This run uses the IHP SG13G2 PDK with a modified .lib file. The gates' delay, capacitance and power values were changed, so the results differ from those of the original IHP SG13G2. The other PDK files (.lef, .gds, wire RC) are unchanged.

--- config.mk ---
export PLATFORM = ihp-sg13g2
export DESIGN_NAME = sprite_mem_arbiter
export DESIGN_NICKNAME = d
export VERILOG_FILES = /design/src/rtl/sprite_mem_arbiter.sv
export SDC_FILE = /design/constraint.sdc
export NUM_CORES = 1
export LEC_CHECK = 0
export BUFFER_PORTS_ARGS = -buffer_cell sg13g2_buf_2
export CAP_MARGIN = 20
export CORE_MARGIN = 20
export CORE_UTILIZATION = 45
export DETAILED_ROUTE_END_ITERATION = 12
export GPL_ROUTABILITY_DRIVEN = 1
export LIB_FILES = /design/modified/sg13g2_stdcell_typ_1p20V_25C.lib
export PLACE_DENSITY = 0.76
export SLEW_MARGIN = 20
export SYNTH_ARGS = -nofsm -noshare
export SYNTH_HDL_FRONTEND = slang
export SYNTH_SLANG_ARGS = --single-unit
--- constraint.sdc ---
create_clock -name clock -period 1.5 [get_ports clock]
set_input_delay 0.075 -clock clock [delete_from_list [all_inputs] [get_ports clock]]
set_output_delay 0.075 -clock clock [all_outputs]
set_load 0.05 [all_outputs]
--- src/rtl/sprite_mem_arbiter.sv ---
// Sprite RAM arbiter: renderer reads have priority over buffered SPI writes.
// Define SPRITE_ARB_STARVE_EN to compile in the write starvation guard.
module sprite_mem_arbiter #(
    parameter int WFIFO_DEPTH      = 4,
    parameter int STARVE_LIMIT     = 8,
    parameter int SPRITE_NUM       = 8,
    parameter int SPRITE_ADDR_SIZE = 7,
    localparam int SW = $clog2(SPRITE_NUM),
    localparam int AW = SPRITE_ADDR_SIZE + 1
) (
    input  logic          clock,
    input  logic          reset,
    input  logic          w_en,
    input  logic [SW-1:0] w_sel,
    input  logic [AW-1:0] w_addr,
    input  logic [7:0]    w_data,
    output logic          w_overflow,
    input  logic          r_req,
    input  logic [SW-1:0] r_sel,
    input  logic [AW-1:0] r_addr,
    output logic          r_ack,
    output logic          r_valid,
    output logic [7:0]    r_data,
    output logic          mem_en,
    output logic          mem_we,
    output logic [SW-1:0] mem_sel,
    output logic [AW-1:0] mem_addr,
    output logic [7:0]    mem_wdata,
    input  logic [7:0]    mem_rdata,
    output logic          busy
);
    localparam int PW = $clog2(WFIFO_DEPTH);

    typedef struct packed {
        logic [SW-1:0] sel;
        logic [AW-1:0] addr;
        logic [7:0]    data;
    } wr_ent_t;

    wr_ent_t       fifo_q [WFIFO_DEPTH];
    wr_ent_t       head;
    logic [PW:0]   wr_ptr_q, wr_ptr_d, rd_ptr_q, rd_ptr_d;
    logic          fifo_empty, fifo_full, push, pop;
    logic          rd_gnt, wr_gnt, forced;
    logic          w_overflow_q, w_overflow_d;
    logic          r_ack_q, r_ack_d, r_valid_q, r_valid_d;
    logic          mem_en_q, mem_en_d, mem_we_q, mem_we_d;
    logic [SW-1:0] mem_sel_q, mem_sel_d;
    logic [AW-1:0] mem_addr_q, mem_addr_d;
    logic [7:0]    mem_wdata_q, mem_wdata_d;
    logic          busy_q, busy_d;

    // Extra MSB on the pointers separates full from empty.
    assign fifo_empty = wr_ptr_q == rd_ptr_q;
    assign fifo_full  = (wr_ptr_q[PW] != rd_ptr_q[PW]) &&
                        (wr_ptr_q[PW-1:0] == rd_ptr_q[PW-1:0]);
    assign head       = fifo_q[rd_ptr_q[PW-1:0]];

`ifdef SPRITE_ARB_STARVE_EN
    logic [7:0] starve_cnt_q, starve_cnt_d;

    assign forced = starve_cnt_q >= 8'(STARVE_LIMIT);

    always_comb begin
        starve_cnt_d = starve_cnt_q;
        if (fifo_empty || wr_gnt)
            starve_cnt_d = '0;
        else if (starve_cnt_q != 8'hFF)
            starve_cnt_d = starve_cnt_q + 8'd1;
    end

    always_ff @(posedge clock) begin
        if (reset) starve_cnt_q <= '0;
        else       starve_cnt_q <= starve_cnt_d;
    end
`else
    assign forced = 1'b0;
`endif

    always_comb begin
        rd_gnt       = r_req && !r_ack_q && !forced;
        wr_gnt       = !fifo_empty && !rd_gnt;
        pop          = wr_gnt;
        push         = w_en && (!fifo_full || pop);
        wr_ptr_d     = wr_ptr_q + {{PW{1'b0}}, push};
        rd_ptr_d     = rd_ptr_q + {{PW{1'b0}}, pop};
        busy_d       = wr_ptr_d != rd_ptr_d;
        w_overflow_d = w_overflow_q || (w_en && !push);
        r_ack_d      = rd_gnt;
        r_valid_d    = r_ack_q;
        mem_en_d     = rd_gnt || wr_gnt;
        mem_we_d     = wr_gnt;
        mem_sel_d    = mem_sel_q;
        mem_addr_d   = mem_addr_q;
        mem_wdata_d  = mem_wdata_q;
        if (rd_gnt) begin
            mem_sel_d  = r_sel;
            mem_addr_d = r_addr;
        end else if (wr_gnt) begin
            mem_sel_d   = head.sel;
            mem_addr_d  = head.addr;
            mem_wdata_d = head.data;
        end
    end

    always_ff @(posedge clock) begin
        if (push)
            fifo_q[wr_ptr_q[PW-1:0]] <= '{sel: w_sel, addr: w_addr, data: w_data};
    end

    always_ff @(posedge clock) begin
        if (reset) begin
            wr_ptr_q     <= '0;
            rd_ptr_q     <= '0;
            busy_q       <= 1'b0;
            w_overflow_q <= 1'b0;
            r_ack_q      <= 1'b0;
            r_valid_q    <= 1'b0;
            mem_en_q     <= 1'b0;
            mem_we_q     <= 1'b0;
            mem_sel_q    <= '0;
            mem_addr_q   <= '0;
            mem_wdata_q  <= '0;
        end else begin
            wr_ptr_q     <= wr_ptr_d;
            rd_ptr_q     <= rd_ptr_d;
            busy_q       <= busy_d;
            w_overflow_q <= w_overflow_d;
            r_ack_q      <= r_ack_d;
            r_valid_q    <= r_valid_d;
            mem_en_q     <= mem_en_d;
            mem_we_q     <= mem_we_d;
            mem_sel_q    <= mem_sel_d;
            mem_addr_q   <= mem_addr_d;
            mem_wdata_q  <= mem_wdata_d;
        end
    end

    assign w_overflow = w_overflow_q;
    assign r_ack      = r_ack_q;
    assign r_valid    = r_valid_q;
    assign r_data     = mem_rdata;
    assign mem_en     = mem_en_q;
    assign mem_we     = mem_we_q;
    assign mem_sel    = mem_sel_q;
    assign mem_addr   = mem_addr_q;
    assign mem_wdata  = mem_wdata_q;
    assign busy       = busy_q;

endmodule

--- ihp-sg13g2_excerpts/config.mk ---
# From ihp-sg13g2/config.mk (excerpt)
# The design's config.mk overrides what is set with ?=.
export DONT_USE_CELLS += \
sg13g2_lgcp_1 \
sg13g2_sighold \
sg13g2_slgcp_1 \
sg13g2_dfrbp_2
export IO_PLACER_V ?= Metal2
export IO_PLACER_H ?= Metal3
export MIN_ROUTING_LAYER    ?= Metal2
export MAX_ROUTING_LAYER    ?= Metal5
--- ihp-sg13g2_excerpts/tech.lef ---
# From ihp-sg13g2/lef/sg13g2_tech.lef (excerpt)
LAYER Metal1
  TYPE ROUTING ;
  DIRECTION HORIZONTAL ;
  PITCH 0.42 ;
  WIDTH 0.16 ;
END Metal1
LAYER Metal2
  TYPE ROUTING ;
  DIRECTION VERTICAL ;
  PITCH 0.48 ;
  WIDTH 0.20 ;
END Metal2
LAYER Metal3
  TYPE ROUTING ;
  DIRECTION HORIZONTAL ;
  PITCH 0.42 ;
  WIDTH 0.20 ;
END Metal3
LAYER Metal4
  TYPE ROUTING ;
  DIRECTION VERTICAL ;
  PITCH 0.48 ;
  WIDTH 0.20 ;
END Metal4
LAYER Metal5
  TYPE ROUTING ;
  DIRECTION HORIZONTAL ;
  PITCH 0.42 ;
  WIDTH 0.20 ;
END Metal5
# From ihp-sg13g2/lef/sg13g2_stdcell.lef (excerpt)
SITE CoreSite
  CLASS CORE ;
  SIZE 0.48 BY 3.78 ;
END CoreSite
--- ihp-sg13g2_excerpts/setRC.tcl ---
# From ihp-sg13g2/setRC.tcl (excerpt)
# Resistance in kohm and capacitance in pF, per um of wire. Final timing uses extracted values instead.
set_layer_rc -layer Metal2 -resistance 2.53519E-03 -capacitance 1.69121E-04
set_layer_rc -layer Metal3 -resistance 1.54329E-03 -capacitance 1.82832E-04
set_layer_rc -layer Metal4 -resistance 6.31424E-04 -capacitance 1.66454E-04
set_layer_rc -layer Metal5 -resistance 6.84051E-04 -capacitance 8.57431E-05
set_wire_rc -signal -resistance 2.07259E-03 -capacitance 1.73072E-04
set_wire_rc -clock -resistance 2.48603E-03 -capacitance 1.44812E-04
--- ihp-sg13g2_excerpts/modified/cells.lib ---
/* modified .lib: these are not the original PDK's values */
/* An excerpt, not the whole library; the values are the modified ones that the flow read. Cells:
   for some kinds of gate, the type with the most total area after synthesis (run 1). Some cells of
   the worst setup path after layout (run 1) are included. Some of that path's arcs have their delay
   table, with only the index points near the path's slews and loads. Of an arc's conditions, only
   those that set its delay on the path are kept. Further tables are examples, with their first few
   index points only. Everything else is left out. */
/* /design/modified/sg13g2_stdcell_typ_1p20V_25C.lib (modified) */
library (sg13g2_stdcell_typ_1p20V_25C) {
  delay_model : table_lookup;
  capacitive_load_unit (1,pf);
  leakage_power_unit : "1pW";
  time_unit : "1ns";
  voltage_unit : "1V";
  nom_voltage : 1.2;
  power_lut_template (POWER_7x7ds1) {
    variable_1 : input_transition_time;
    variable_2 : total_output_net_capacitance;
  }
  lu_table_template (TIMING_DELAY_7x7ds1) {
    variable_1 : input_net_transition;
    variable_2 : total_output_net_capacitance;
  }
  power_lut_template (passive_POWER_7x1ds1) {
    variable_1 : input_transition_time;
  }
  cell (sg13g2_a21oi_1) {
    area : 9.072;
    cell_leakage_power : 112.187;
    pin (Y) {
      direction : "output";
      function : "!((A1*A2)+B1)";
      timing () {
        related_pin : "A1";
        timing_sense : negative_unate;
        timing_type : combinational;
        cell_rise (TIMING_DELAY_7x7ds1) {
          index_1 ("0.0186, 0.0966, 0.174");
          index_2 ("0.001, 0.0234");
          values ( \
            "0.0337753, 0.128666", \
            "0.0523064, 0.152037", \
            "0.0624504, 0.171685" \
          );
        }
      }
    }
    pin (A1) {
      direction : "input";
      capacitance : 0.002381;
    }
    pin (A2) {
      direction : "input";
      capacitance : 0.0024091;
    }
    pin (B1) {
      direction : "input";
      capacitance : 0.00227385;
    }
  }
  cell (sg13g2_and3_1) {
    area : 12.7008;
    cell_leakage_power : 219.993;
    pin (X) {
      direction : "output";
      function : "(A*B*C)";
      timing () {
        related_pin : "A";
        timing_sense : positive_unate;
        timing_type : combinational;
        cell_rise (TIMING_DELAY_7x7ds1) {
          index_1 ("0.0186, 0.0966");
          index_2 ("0.001, 0.0234");
          values ( \
            "0.0943954, 0.173783", \
            "0.127785, 0.207709" \
          );
        }
      }
    }
    pin (A) {
      direction : "input";
      capacitance : 0.00210465;
    }
    pin (B) {
      direction : "input";
      capacitance : 0.00208696;
    }
    pin (C) {
      direction : "input";
      capacitance : 0.00209366;
    }
  }
  cell (sg13g2_buf_2) {
    area : 9.072;
    pin (X) {
      direction : "output";
      function : "A";
      timing () {
        related_pin : "A";
        timing_sense : positive_unate;
        timing_type : combinational;
        cell_rise (TIMING_DELAY_7x7ds1) {
          index_1 ("0.0966, 0.174, 0.3294, 0.6408");
          index_2 ("0.0468, 0.078");
          values ( \
            "0.135073, 0.170921", \
            "0.156152, 0.192055", \
            "0.188368, 0.223686", \
            "0.235954, 0.270902" \
          );
        }
      }
    }
    pin (A) {
      direction : "input";
      capacitance : 0.00240972;
    }
  }
  cell (sg13g2_buf_8) {
    area : 23.5872;
    cell_leakage_power : 630.348;
    pin (X) {
      direction : "output";
      function : "A";
    }
    pin (A) {
      direction : "input";
      capacitance : 0.00788052;
    }
  }
  cell (sg13g2_dfrbpq_1) {
    area : 48.9888;
    cell_leakage_power : 786.195;
    pin (Q) {
      direction : "output";
      function : "IQ";
      timing () {
        related_pin : "CLK";
        timing_sense : non_unate;
        timing_type : rising_edge;
        cell_rise (TIMING_DELAY_7x7ds1) {
          index_1 ("0.0186, 0.0966, 0.174");
          index_2 ("0.0234, 0.039");
          values ( \
            "0.201616, 0.241034", \
            "0.236329, 0.275852", \
            "0.259578, 0.299091" \
          );
        }
      }
    }
    pin (CLK) {
      direction : "input";
      capacitance : 0.00221574;
      internal_power () {
        rise_power (passive_POWER_7x1ds1) {
          index_1 ("0.0186, 0.0966");
          values ( \
            "0.0142504, 0.013752" \
          );
        }
      }
    }
    pin (D) {
      direction : "input";
      capacitance : 0.0011357;
    }
    pin (RESET_B) {
      direction : "input";
      capacitance : 0.00406933;
    }
    ff (IQ,IQN) {
      clear : "RESET_B'";
      clocked_on : "CLK";
      next_state : "D";
    }
  }
  cell (sg13g2_inv_1) {
    area : 5.4432;
    cell_leakage_power : 49.7725;
    pin (Y) {
      direction : "output";
      function : "!(A)";
      timing () {
        related_pin : "A";
        timing_sense : negative_unate;
        timing_type : combinational;
        cell_rise (TIMING_DELAY_7x7ds1) {
          index_1 ("0.0186, 0.0966");
          index_2 ("0.001, 0.0234");
          values ( \
            "0.0222099, 0.0916887", \
            "0.0430201, 0.137569" \
          );
        }
      }
    }
    pin (A) {
      direction : "input";
      capacitance : 0.00240866;
    }
  }
  cell (sg13g2_mux2_1) {
    area : 18.144;
    cell_leakage_power : 206.925;
    pin (X) {
      direction : "output";
      function : "(!S*A0)+(S*A1)";
      timing () {
        related_pin : "S";
        timing_sense : negative_unate;
        timing_type : combinational;
        when : "(A0 * !A1)";
        cell_fall (TIMING_DELAY_7x7ds1) {
          index_1 ("0.0966, 0.174");
          index_2 ("0.001, 0.0234");
          values ( \
            "0.165112, 0.228477", \
            "0.185535, 0.248787" \
          );
        }
      }
      internal_power () {
        related_pin : "S";
        rise_power (POWER_7x7ds1) {
          index_1 ("0.0186, 0.0966, 0.174");
          index_2 ("0.001, 0.0234");
          values ( \
            "0.0131613, 0.0137132", \
            "0.0130289, 0.0135528", \
            "0.0129836, 0.0134049" \
          );
        }
      }
    }
    pin (A0) {
      direction : "input";
      capacitance : 0.00280836;
    }
    pin (A1) {
      direction : "input";
      capacitance : 0.00291346;
    }
    pin (S) {
      direction : "input";
      capacitance : 0.00510081;
    }
  }
  cell (sg13g2_nand2_1) {
    area : 7.2576;
    cell_leakage_power : 59.3093;
    pin (Y) {
      direction : "output";
      function : "!(A*B)";
      timing () {
        related_pin : "A";
        timing_sense : negative_unate;
        timing_type : combinational;
        cell_rise (TIMING_DELAY_7x7ds1) {
          index_1 ("0.0186, 0.0966");
          index_2 ("0.001, 0.0234, 0.039");
          values ( \
            "0.0154482, 0.059065, 0.0884653", \
            "0.0297198, 0.0880688, 0.118518" \
          );
        }
      }
    }
    pin (A) {
      direction : "input";
      capacitance : 0.0024819;
    }
    pin (B) {
      direction : "input";
      capacitance : 0.00256118;
    }
  }
  cell (sg13g2_nor2_1) {
    area : 7.2576;
    cell_leakage_power : 122.727;
    pin (Y) {
      direction : "output";
      function : "!(A+B)";
      internal_power () {
        related_pin : "B";
        rise_power (POWER_7x7ds1) {
          index_1 ("0.0186, 0.0966, 0.174");
          index_2 ("0.001, 0.0234");
          values ( \
            "0.00255497, 0.00303285", \
            "0.00245955, 0.00274313", \
            "0.0026358, 0.00271783" \
          );
        }
      }
    }
    pin (A) {
      direction : "input";
      capacitance : 0.00240214;
    }
    pin (B) {
      direction : "input";
      capacitance : 0.00230606;
    }
  }
  cell (sg13g2_nor3_1) {
    area : 9.072;
    pin (Y) {
      direction : "output";
      function : "!(A+B+C)";
      timing () {
        related_pin : "B";
        timing_sense : negative_unate;
        timing_type : combinational;
        cell_rise (TIMING_DELAY_7x7ds1) {
          index_1 ("0.0186, 0.0966, 0.174");
          index_2 ("0.001, 0.0234");
          values ( \
            "0.0713288, 0.270165", \
            "0.0964829, 0.298894", \
            "0.112423, 0.325133" \
          );
        }
      }
    }
    pin (A) {
      direction : "input";
      capacitance : 0.00237867;
    }
    pin (B) {
      direction : "input";
      capacitance : 0.00238759;
    }
    pin (C) {
      direction : "input";
      capacitance : 0.00229002;
    }
  }
  cell (sg13g2_o21ai_1) {
    area : 9.072;
    cell_leakage_power : 141.837;
    pin (Y) {
      direction : "output";
      function : "!((A1+A2)*B1)";
      timing () {
        related_pin : "A1";
        timing_sense : negative_unate;
        timing_type : combinational;
        cell_rise (TIMING_DELAY_7x7ds1) {
          index_1 ("0.0186, 0.0966, 0.174");
          index_2 ("0.001, 0.0234");
          values ( \
            "0.0808782, 0.270589", \
            "0.115371, 0.309799", \
            "0.1378, 0.343356" \
          );
        }
      }
    }
    pin (A1) {
      direction : "input";
      capacitance : 0.00384357;
    }
    pin (A2) {
      direction : "input";
      capacitance : 0.00380828;
    }
    pin (B1) {
      direction : "input";
      capacitance : 0.00365898;
    }
  }
  cell (sg13g2_or3_1) {
    area : 12.7008;
    cell_leakage_power : 129.238;
    pin (X) {
      direction : "output";
      function : "(A+B+C)";
      timing () {
        related_pin : "A";
        timing_sense : positive_unate;
        timing_type : combinational;
        cell_rise (TIMING_DELAY_7x7ds1) {
          index_1 ("0.0186, 0.0966");
          index_2 ("0.001, 0.0234, 0.039");
          values ( \
            "0.0781132, 0.159958, 0.212847", \
            "0.127585, 0.209907, 0.262748" \
          );
        }
      }
    }
    pin (A) {
      direction : "input";
      capacitance : 0.00285365;
    }
    pin (B) {
      direction : "input";
      capacitance : 0.00278039;
    }
    pin (C) {
      direction : "input";
      capacitance : 0.00264339;
    }
  }
  cell (sg13g2_tiehi) {
    area : 7.2576;
    cell_leakage_power : 55.7435;
    pin (L_HI) {
      direction : "output";
      function : "1";
    }
  }
  cell (sg13g2_xor2_1) {
    area : 14.5152;
    cell_leakage_power : 214.388;
    pin (X) {
      direction : "output";
      function : "(A^B)";
      timing () {
        related_pin : "B";
        timing_sense : positive_unate;
        timing_type : combinational;
        when : "!A";
        cell_rise (TIMING_DELAY_7x7ds1) {
          index_1 ("0.0186, 0.0966, 0.174");
          index_2 ("0.001, 0.0234, 0.039");
          values ( \
            "0.0741102, 0.201314, 0.289295", \
            "0.105114, 0.234468, 0.323194", \
            "0.126193, 0.255622, 0.344338" \
          );
        }
      }
    }
    pin (A) {
      direction : "input";
      capacitance : 0.00654961;
    }
    pin (B) {
      direction : "input";
      capacitance : 0.0058546;
    }
  }
}
The following results are with the modified .lib, not the original.
## Use of the excerpt's cells after synthesis (run 1)

Instances and area:

| cell type | count | area of all instances (sq um) |
|---|---|---|
| dfrbpq_1 | 107 | 5241.8 |
| mux2_1 | 89 | 1614.8 |
| nor2_1 | 30 | 217.7 |
| buf_8 | 8 | 188.7 |
| nand2_1 | 19 | 137.9 |
| a21oi_1 | 15 | 136.1 |
| nor3_1 | 14 | 127.0 |
| xor2_1 | 7 | 101.6 |
| buf_2 | 4 | 36.3 |
| o21ai_1 | 3 | 27.2 |
| and3_1 | 2 | 25.4 |
| or3_1 | 1 | 12.7 |
| inv_1 | 2 | 10.9 |
| tiehi | 1 | 7.3 |
| types not in the excerpt (17) | 67 | 1351.7 |
| all cells | 369 | 9237.1 |

## Slew, load and delay along the final worst setup path (run 1)

Loads are pin plus wire capacitance. Wire resistance can move a delay away from a plain table lookup.

- Path type: reg2reg
- Clock arrival at the launching flip-flop: 0.2224 ns

Arcs:

| cell type | timing arc | edges | wire delay to the input (ns) | slew at the input (ns) | load (pF) | cell delay (ns) |
|---|---|---|---|---|---|---|
| dfrbpq_1 | CLK->Q | rise->rise | 0.0000 | 0.0215 | 0.0366 | 0.2362 |
| xor2_1 | B->X | rise->rise | 0.0004 | 0.1398 | 0.0221 | 0.2388 |
| nor4_2 | B->Y | rise->fall | 0.0002 | 0.2068 | 0.0180 | 0.1198 |
| nor3_1 | B->Y | fall->rise | 0.0002 | 0.0776 | 0.0213 | 0.2728 |
| buf_2 | A->X | rise->rise | 0.0005 | 0.2942 | 0.0623 | 0.1981 |
| mux2_1 | S->X | rise->fall | 0.0010 | 0.1107 | 0.0029 | 0.1741 |

- Data arrival time: 1.4644 ns
- Required time: 1.6156 ns
- Path slack: 0.1512 ns

The following results are with the modified .lib, not the original.
==> results of run 1 <==
[critical path, delay by kind of cell (launching register included)]
family | cells | cell delay, ps
AND/OR/NAND/NOR | 2 | 390
buffers and inverters | 1 | 200
flip-flops | 1 | 240
XOR/XNOR | 1 | 240
multiplexers | 1 | 170
[routing by layer]
layer / vias up / wire length [um] / GRT usage
Metal1: 1657 / - / -
Metal2: 1335 / 8200 / 0.160
Metal3: 59 / 6190 / 0.0952
Metal4: 0 / 327 / 0.000269
Metal5: - / 0 / 0
[registers in the layout, summed over array words and instances (netlist names)]
register,flops
wr_ptr_q,3
r_valid,1
r_ack,1
mem_addr,8
fifo_q,76
busy,1
mem_sel,3
mem_wdata,8
w_overflow,1
rd_ptr_q,3
mem_we,1
mem_en,1
[cells by family (layout without fill, tap and decap cells)]
| group | after synthesis | after routing | synth area share |
|---|---|---|---|
| muxes | 108 | 108 | 0.253 |
| other | 1 | 107 | 0.000786 |
| DFF | 107 | 107 | 0.567 |
| and+or+nand+nor | 81 | 81 | 0.0744 |
| AOI/OAI and AO/OA | 19 | 19 | 0.0189 |
| buffers and inverters | 40 | 116 | 0.0648 |
| xor gates and xnor gates | 13 | 13 | 0.0204 |
[repair_timing]
action / in CTS / in global routing
hold buffers: 1 / 0
endpoints found under the setup margin: 0 / 0
endpoints found under the hold margin: 2 / 0
[stage by stage]
step | instances | utilization | setup slack, ps | cell area (sq um)
finish | 551 | 0.551 | 151 | 11000
global route | 551 | 0.551 | 44.3 | 11000
CTS | 551 | 0.551 | 149 | 11000
detailed placement | 528 | 0.511 | 153 | 10200
global placement | 528 | 0.511 | 221 | 10200
floorplan | 475 | - | 442 | 10000
[worst max-delay path by stage]
stage	start	slack (ps)	endpoint
final	wr_ptr_q[0]	150	fifo_q[3][14]
after CTS	wr_ptr_q[0]	150	fifo_q[3][16]
after detailed placement	rd_ptr_q[0]	150	fifo_q[3][14]
after global placement	wr_ptr_q[0]	220	fifo_q[3][12]
after global routing	rd_ptr_q[0]	40	fifo_q[3][14]
after floorplan	r_ack	440	fifo_q[2][10]
[where the power goes]
group	total, mW	internal, mW	switching (mW)
Clock	2.72	2.01	0.714
Sequential	6.76	6.46	0.304
Combinational	2.65	1.68	0.968
Total	12.1	10.1	1.99
[final cells by class]
cell class / instances / area (sq um)
fill: 1042 / 8980
timing repair buffer: 92 / 811
multi-input combinational: 221 / 3390
tie: 107 / 777
sequential: 107 / 5240
inverter: 2 / 10.9
clock buffer: 22 / 795
[cells in the final DEF, fill, tap and decap left out]
| cell type | Yosys | layout |
|---|---|---|
| buf_16 | 4 | 16 |
| nor4_2 | 1 | 1 |
| and3_1 | 2 | 2 |
| or3_1 | 1 | 1 |
| mux2_1 | 89 | 89 |
| nand3b_1 | 1 | 1 |
| dlygate4sd3_1 | 0 | 1 |
| nand2b_1 | 2 | 2 |
| buf_4 | 3 | 1 |
| nor2_2 | 1 | 1 |
| mux4_1 | 19 | 19 |
| buf_2 | 4 | 66 |
| nor2_1 | 30 | 30 |
| nand3_1 | 3 | 3 |
| nor3_2 | 1 | 1 |
| and2_1 | 1 | 1 |
| xnor2_1 | 6 | 6 |
| o21ai_1 | 3 | 3 |
| nor3_1 | 14 | 14 |
| nand2_1 | 19 | 19 |
| inv_1 | 2 | 2 |
| nand4_1 | 1 | 1 |
| buf_1 | 19 | 28 |
| a22oi_1 | 1 | 1 |
| nor2b_1 | 2 | 2 |
| dfrbpq_1 | 107 | 107 |
| a21oi_1 | 15 | 15 |
| nand2_2 | 1 | 1 |
| buf_8 | 8 | 2 |
| tiehi | 1 | 107 |
| xor2_1 | 7 | 7 |
| nor4_1 | 1 | 1 |
==> flow_summary.yaml, run 1 <==
sta:
  holdWs_ps: 19.2
  rsz0062_at_grt: "false"
  tightest_slew_ps: 294
  finalHoldViolCount: 0
  setup_viol: 0
  period_needed_ps: 1350
  finalSetupTns_ps: 0
  skew_ps: 3.90
  max-slew-margin-rel: 0.883
  fmax_mhz: 741
  final-max-slew-violation-count: 0
  fanout_violations: 1
  period_share: 0.899
floorplanning:
  start_util: 0.462
  die_w_um: 183
  tap_cells: 0
  placementRows: 37
  pin_count: 75
  core_sq_um: 20000
  die_area_sq_um: 33600
  dieHeight_um: 183
critical_path:
  rrSetupSlack_ps: 150
  crit_required_ps: 1620
  r2r-start: "wr_ptr_q[0]"
  crit_arrival_ps: 1460
  cp_max_fo: 8
  path_cells: "xor2_1 > nor4_2 > nor3_1 > buf_2 > mux2_1"
  cp-end-kind: "register"
  worstSetupPathType: "reg -> reg"
  critPathLaunchType: "register"
  cp_slowest_cell: "nor3_1"
  r2r_end: "fifo_q[3][14]"
  slowest_delay_ps: 270
  worstRegToRegCells: 5
cells_and_area:
  syn_to_final_growth_pct: 19.3
  num_antenna_cells: 0
  drive_gt1_frac: 0.162
  final_nets: 590
hold_path:
  holdPathEnd: "mem_sel[2]"
  whs_path_depth: 3
  hold_path_class: "in -> reg"
  hp-start: "r_sel[2]"
placed_design:
  gp_congestion: 0.489
  io_buffer_count: 58
  dp_hpwl_mm: 11.4
clock_network:
  cts.repair.resized: 0
  h-tree-depth: 4
  root_buffer: "buf_8"
  clk_latency_ps: 230
  clkTransAtPathRegs_ps: 20
  cts_num_sinks: 107
  numCtsBuffers: 17
  clockBufferDepth: 2
  tritoncts: "done"
  postCtsSetupBuffers: 0
logic_synthesis:
  avgSynthCellArea_sq_um: 25.0
  synth_area_sq_um: 9240
  synth_top_area_share: 0.567
  synth-seq-area-share: 0.567
  syn_inst: 369
  synth_area_leaders: "dfrbpq_1 57%, mux2_1 17%, mux4_1 7.8%, nor2_1 2.4%, buf_8 2.0%"
  synth.most_common_cell: "dfrbpq_1"
  synth_top_cell_by_area: "dfrbpq_1"
  ys_seq_elements: 107
  ys_warn_count: 1
  ys_types: 31
  synth_ff_type: "dfrbpq_1"
  synth.top_cells.by_count: "107 x dfrbpq_1, 89 x mux2_1, 30 x nor2_1"
route:
  wl_per_cell_um: 26.7
  drtPass1Iterations: 4
  num_vias: 3051
  drt_iter0_drc: 99
  wirelength_mm: 14.7
  viasPerCell: 5.54
  drc: 0
  ant_nets: 0
outcome:
  violations: "fanout limit"
  outcome: "finished with violations"
global_routing:
  grt_use_total: 0.0619
  grt_max_degree: 17
  grt_pass1_vias: 3332
  antenna_found_initial: 0
  grt_overflow: 0
  grt_pass1_wl_mm: 23.1
pwr:
  power.leakage_nw: 636
  finalPower_mw: 12.1
  ir_drop_mv: 8.06
  p_per_area_nw_per_um2: 1100
flow_run:
  cap_violations: 0
Power figures use the tool's default switching activity.
==> run 2, diff against run 1 <==
- ABC_AREA: unset -> 1
- PLACE_DENSITY: 0.76 -> 0.75
The following results are with the modified .lib, not the original.
==> run 2 against run 1 <==
The flow still finishes with violations (fanout limit). Combinational power fell by 52%. Clock-buffer cell count did not move. Clock skew rose by 1.7 ps. Final cell count up 44%. Clock power about the same. Area after synthesis up 3.6%. Register-to-register slack improved by 150 ps. Synthesized cell count increased by 60%.
==> flow_summary.yaml, run 2 <==
outcome:
  outcome: "finished with violations"
  violations: "fanout limit"
global_routing:
  grt_pass1_wl_mm: 27.3
  grt_max_degree: 17
  grt_overflow: 0
  grt_use_total: 0.0699
  grtUsagemetal3: 0.118
  use_metal2: 0.167
  busiest_layer: "Metal2"
  use_metal4: 0.000263
  antenna_found_initial: 0
  grt_pass1_vias: 4382
sta:
  setup_viol: 0
  holdWs_ps: 10.3
  finalSetupTns_ps: 0
  fmax_mhz: 835
  final-max-slew-violation-count: 0
  skew_ps: 5.64
  rsz0062_at_grt: "false"
  period_needed_ps: 1200
  max-slew-margin-rel: 0.911
  fin_ws_ps: 302
  finalHoldViolCount: 0
  tightest_slew_ps: 224
  fanout_violations: 1
  period_share: 0.798
pwr:
  finalPower_mw: 10.1
  clkPwrFrac: 0.269
  p_sw_frac: 0.164
  p_per_area_nw_per_um2: 879
  seq_power_share: 0.605
  power_frac_comb: 0.126
  ir_drop_mv: 12.4
  switchingPower_mw: 1.66
  power.leakage_nw: 625
  intPower_mw: 8.48
floorplanning:
  dieHeight_um: 186
  pin_count: 75
  core_sq_um: 20300
  die_w_um: 186
  start_util: 0.471
  tap_cells: 0
  die_area_sq_um: 34500
  placementRows: 37
logic_synthesis:
  synth_area_leaders: "dfrbpq_1 55%, a21oi_1 8.6%, o21ai_1 7.1%, nand2_1 5.9%, nor2_1 4.1%"
  synth.most_common_cell: "dfrbpq_1"
  ys_seq_elements: 107
  synth-seq-area-share: 0.548
  ys_types: 25
  avgSynthCellArea_sq_um: 16.2
  syn_inst: 592
  synth_top_area_share: 0.548
  synth_top_cell_by_area: "dfrbpq_1"
  synth.top_cells.by_count: "107 x dfrbpq_1, 91 x a21oi_1, 78 x nand2_1"
  synth_ff_type: "dfrbpq_1"
  ys_warn_count: 1
  synth_area_sq_um: 9570
cells_and_area:
  largest_reg_flops: 76
  final_cell_mix: "107 x dfrbpq_1, 107 x tiehi, 91 x a21oi_1"
  num_antenna_cells: 0
  final_nets: 831
  drive_gt1_frac: 0.125
  final_core_util: 0.567
  syn_to_final_growth_pct: 20.4
  fin_cells: 792
  finalInstanceArea_sq_um: 11500
  fillers: 1110
critical_path:
  cp_max_fo: 8
  path_cells: "buf_2 > inv_8 > nand2_2 > a21oi_2 > a21oi_2 > nand3_1 > buf_1 > buf_1 > o21ai_1"
  r2r_end: "fifo_q[0][1]"
  worstSetupPathType: "reg -> reg"
  path_buf_inv: 4
  worstRegToRegCells: 9
  crit_arrival_ps: 1300
  rrSetupSlack_ps: 300
  path_delay_family: "buffers and inverters"
  crit_required_ps: 1600
  critPathLaunchType: "register"
  cp-end-kind: "register"
  slowest_delay_ps: 230
  cp_slowest_cell: "dfrbpq_1"
  r2r-start: "rd_ptr_q[1]"
clock_network:
  cts.repair.resized: 0
  numCtsBuffers: 17
  clockBufferDepth: 2
  cts_num_sinks: 107
  tritoncts: "done"
  clk_latency_ps: 230
  root_buffer: "buf_8"
  clkTransAtPathRegs_ps: 20
  h-tree-depth: 4
placed_design:
  placed_cells: 760
  io_buffer_count: 58
  post_dp_cell_area_sq_um: 10600
  dp_hpwl_mm: 13.7
  dp_slack_ps: 312
  gp_congestion: 0.474
route:
  num_vias: 4287
  viasPerCell: 5.41
  drtPass1Iterations: 5
  drt_iter0_drc: 234
  ant_nets: 0
  wl_per_cell_um: 21.7
  wirelength_mm: 17.2
  drc: 0
hold_path:
  holdPathEnd: "mem_sel[2]"
  hold_path_class: "in -> reg"
  whs_path_depth: 3
  hp-start: "r_sel[2]"
flow_run:
  cap_violations: 0
==> run 2: changes by cell type in the layout (fill, tap and decap cells not counted), moves of 11 or more <==
cell	change
mux2_1	-87
mux4_1	-19
inv_1	+62
nor2_1	+24
nand3_1	+11
o21ai_1	+72
buf_1	+22
nand2_1	+59
a21oi_1	+76
==> run 2: how the worst max path moves through the flow <==
| stage | startpoint | endpoint | slack [ps] | cells past startpoint |
|---|---|---|---|---|
| after detailed placement | rd_ptr_q[1] | fifo_q[3][6] | 310 | 9 |
| after CTS | rd_ptr_q[1] | fifo_q[3][6] | 290 | 9 |
| after global placement | rd_ptr_q[0] | fifo_q[0][5] | 360 | 9 |
| final | rd_ptr_q[1] | fifo_q[0][1] | 300 | 9 |
| after global routing | rd_ptr_q[1] | fifo_q[3][3] | 180 | 9 |
| after floorplan | r_ack | fifo_q[3][10] | 560 | 9 |
==> run 2: logic make-up (layout without fill, tap and decap cells) <==
family / after synthesis / in the layout / synth area share
compound gates: 184 / 184 / 0.183
simple gates: 177 / 177 / 0.145
buf+inv: 121 / 215 / 0.120
flops: 107 / 107 / 0.548
mux: 2 / 2 / 0.00379
other cells: 1 / 107 / 0.000758
==> run 2: tightest hold or removal path, cell delays in order <==
cell	delay [ps]
buf_2	50
a21oi_1	40
a21oi_1	40
==> run 2: power groups by stage <==
stage	logic (mW)	clock network, mW	registers, mW
5_1_grt	1.43	2.87	6.17
4_1_cts	1.28	2.77	6.13
3_5_place_dp	1.25	0	6.16
3_3_place_gp	1.21	0	6.15
6_report	1.28	2.73	6.13
2_1_floorplan	0.804	0	6.28
==> run 2: timing repair <==
item / in CTS / in global routing
setup buffers: 0 / 0
hold buffers: 9 / 1
hold endpoints to repair: 11 / 1
==> run 2: per-layer routing <==
metal   part of all wire  routed length, um  up-vias
Metal3              0.47               8130      101
Metal4             0.031                530        0
Metal1                 -                  -     2314
Metal2              0.50               8500     1872
Metal5                 0                  0        -
==> run 2: cell type report <==
class / instances / area, sq um / share of cell area
clock buffers: 22 / 795 / 0.0689
inverters: 72 / 454 / 0.0393
multi-input cells: 363 / 3180 / 0.276
flip-flops and latches: 107 / 5240 / 0.455
tie cells: 107 / 777 / 0.0674
repair buffers: 121 / 1090 / 0.0941
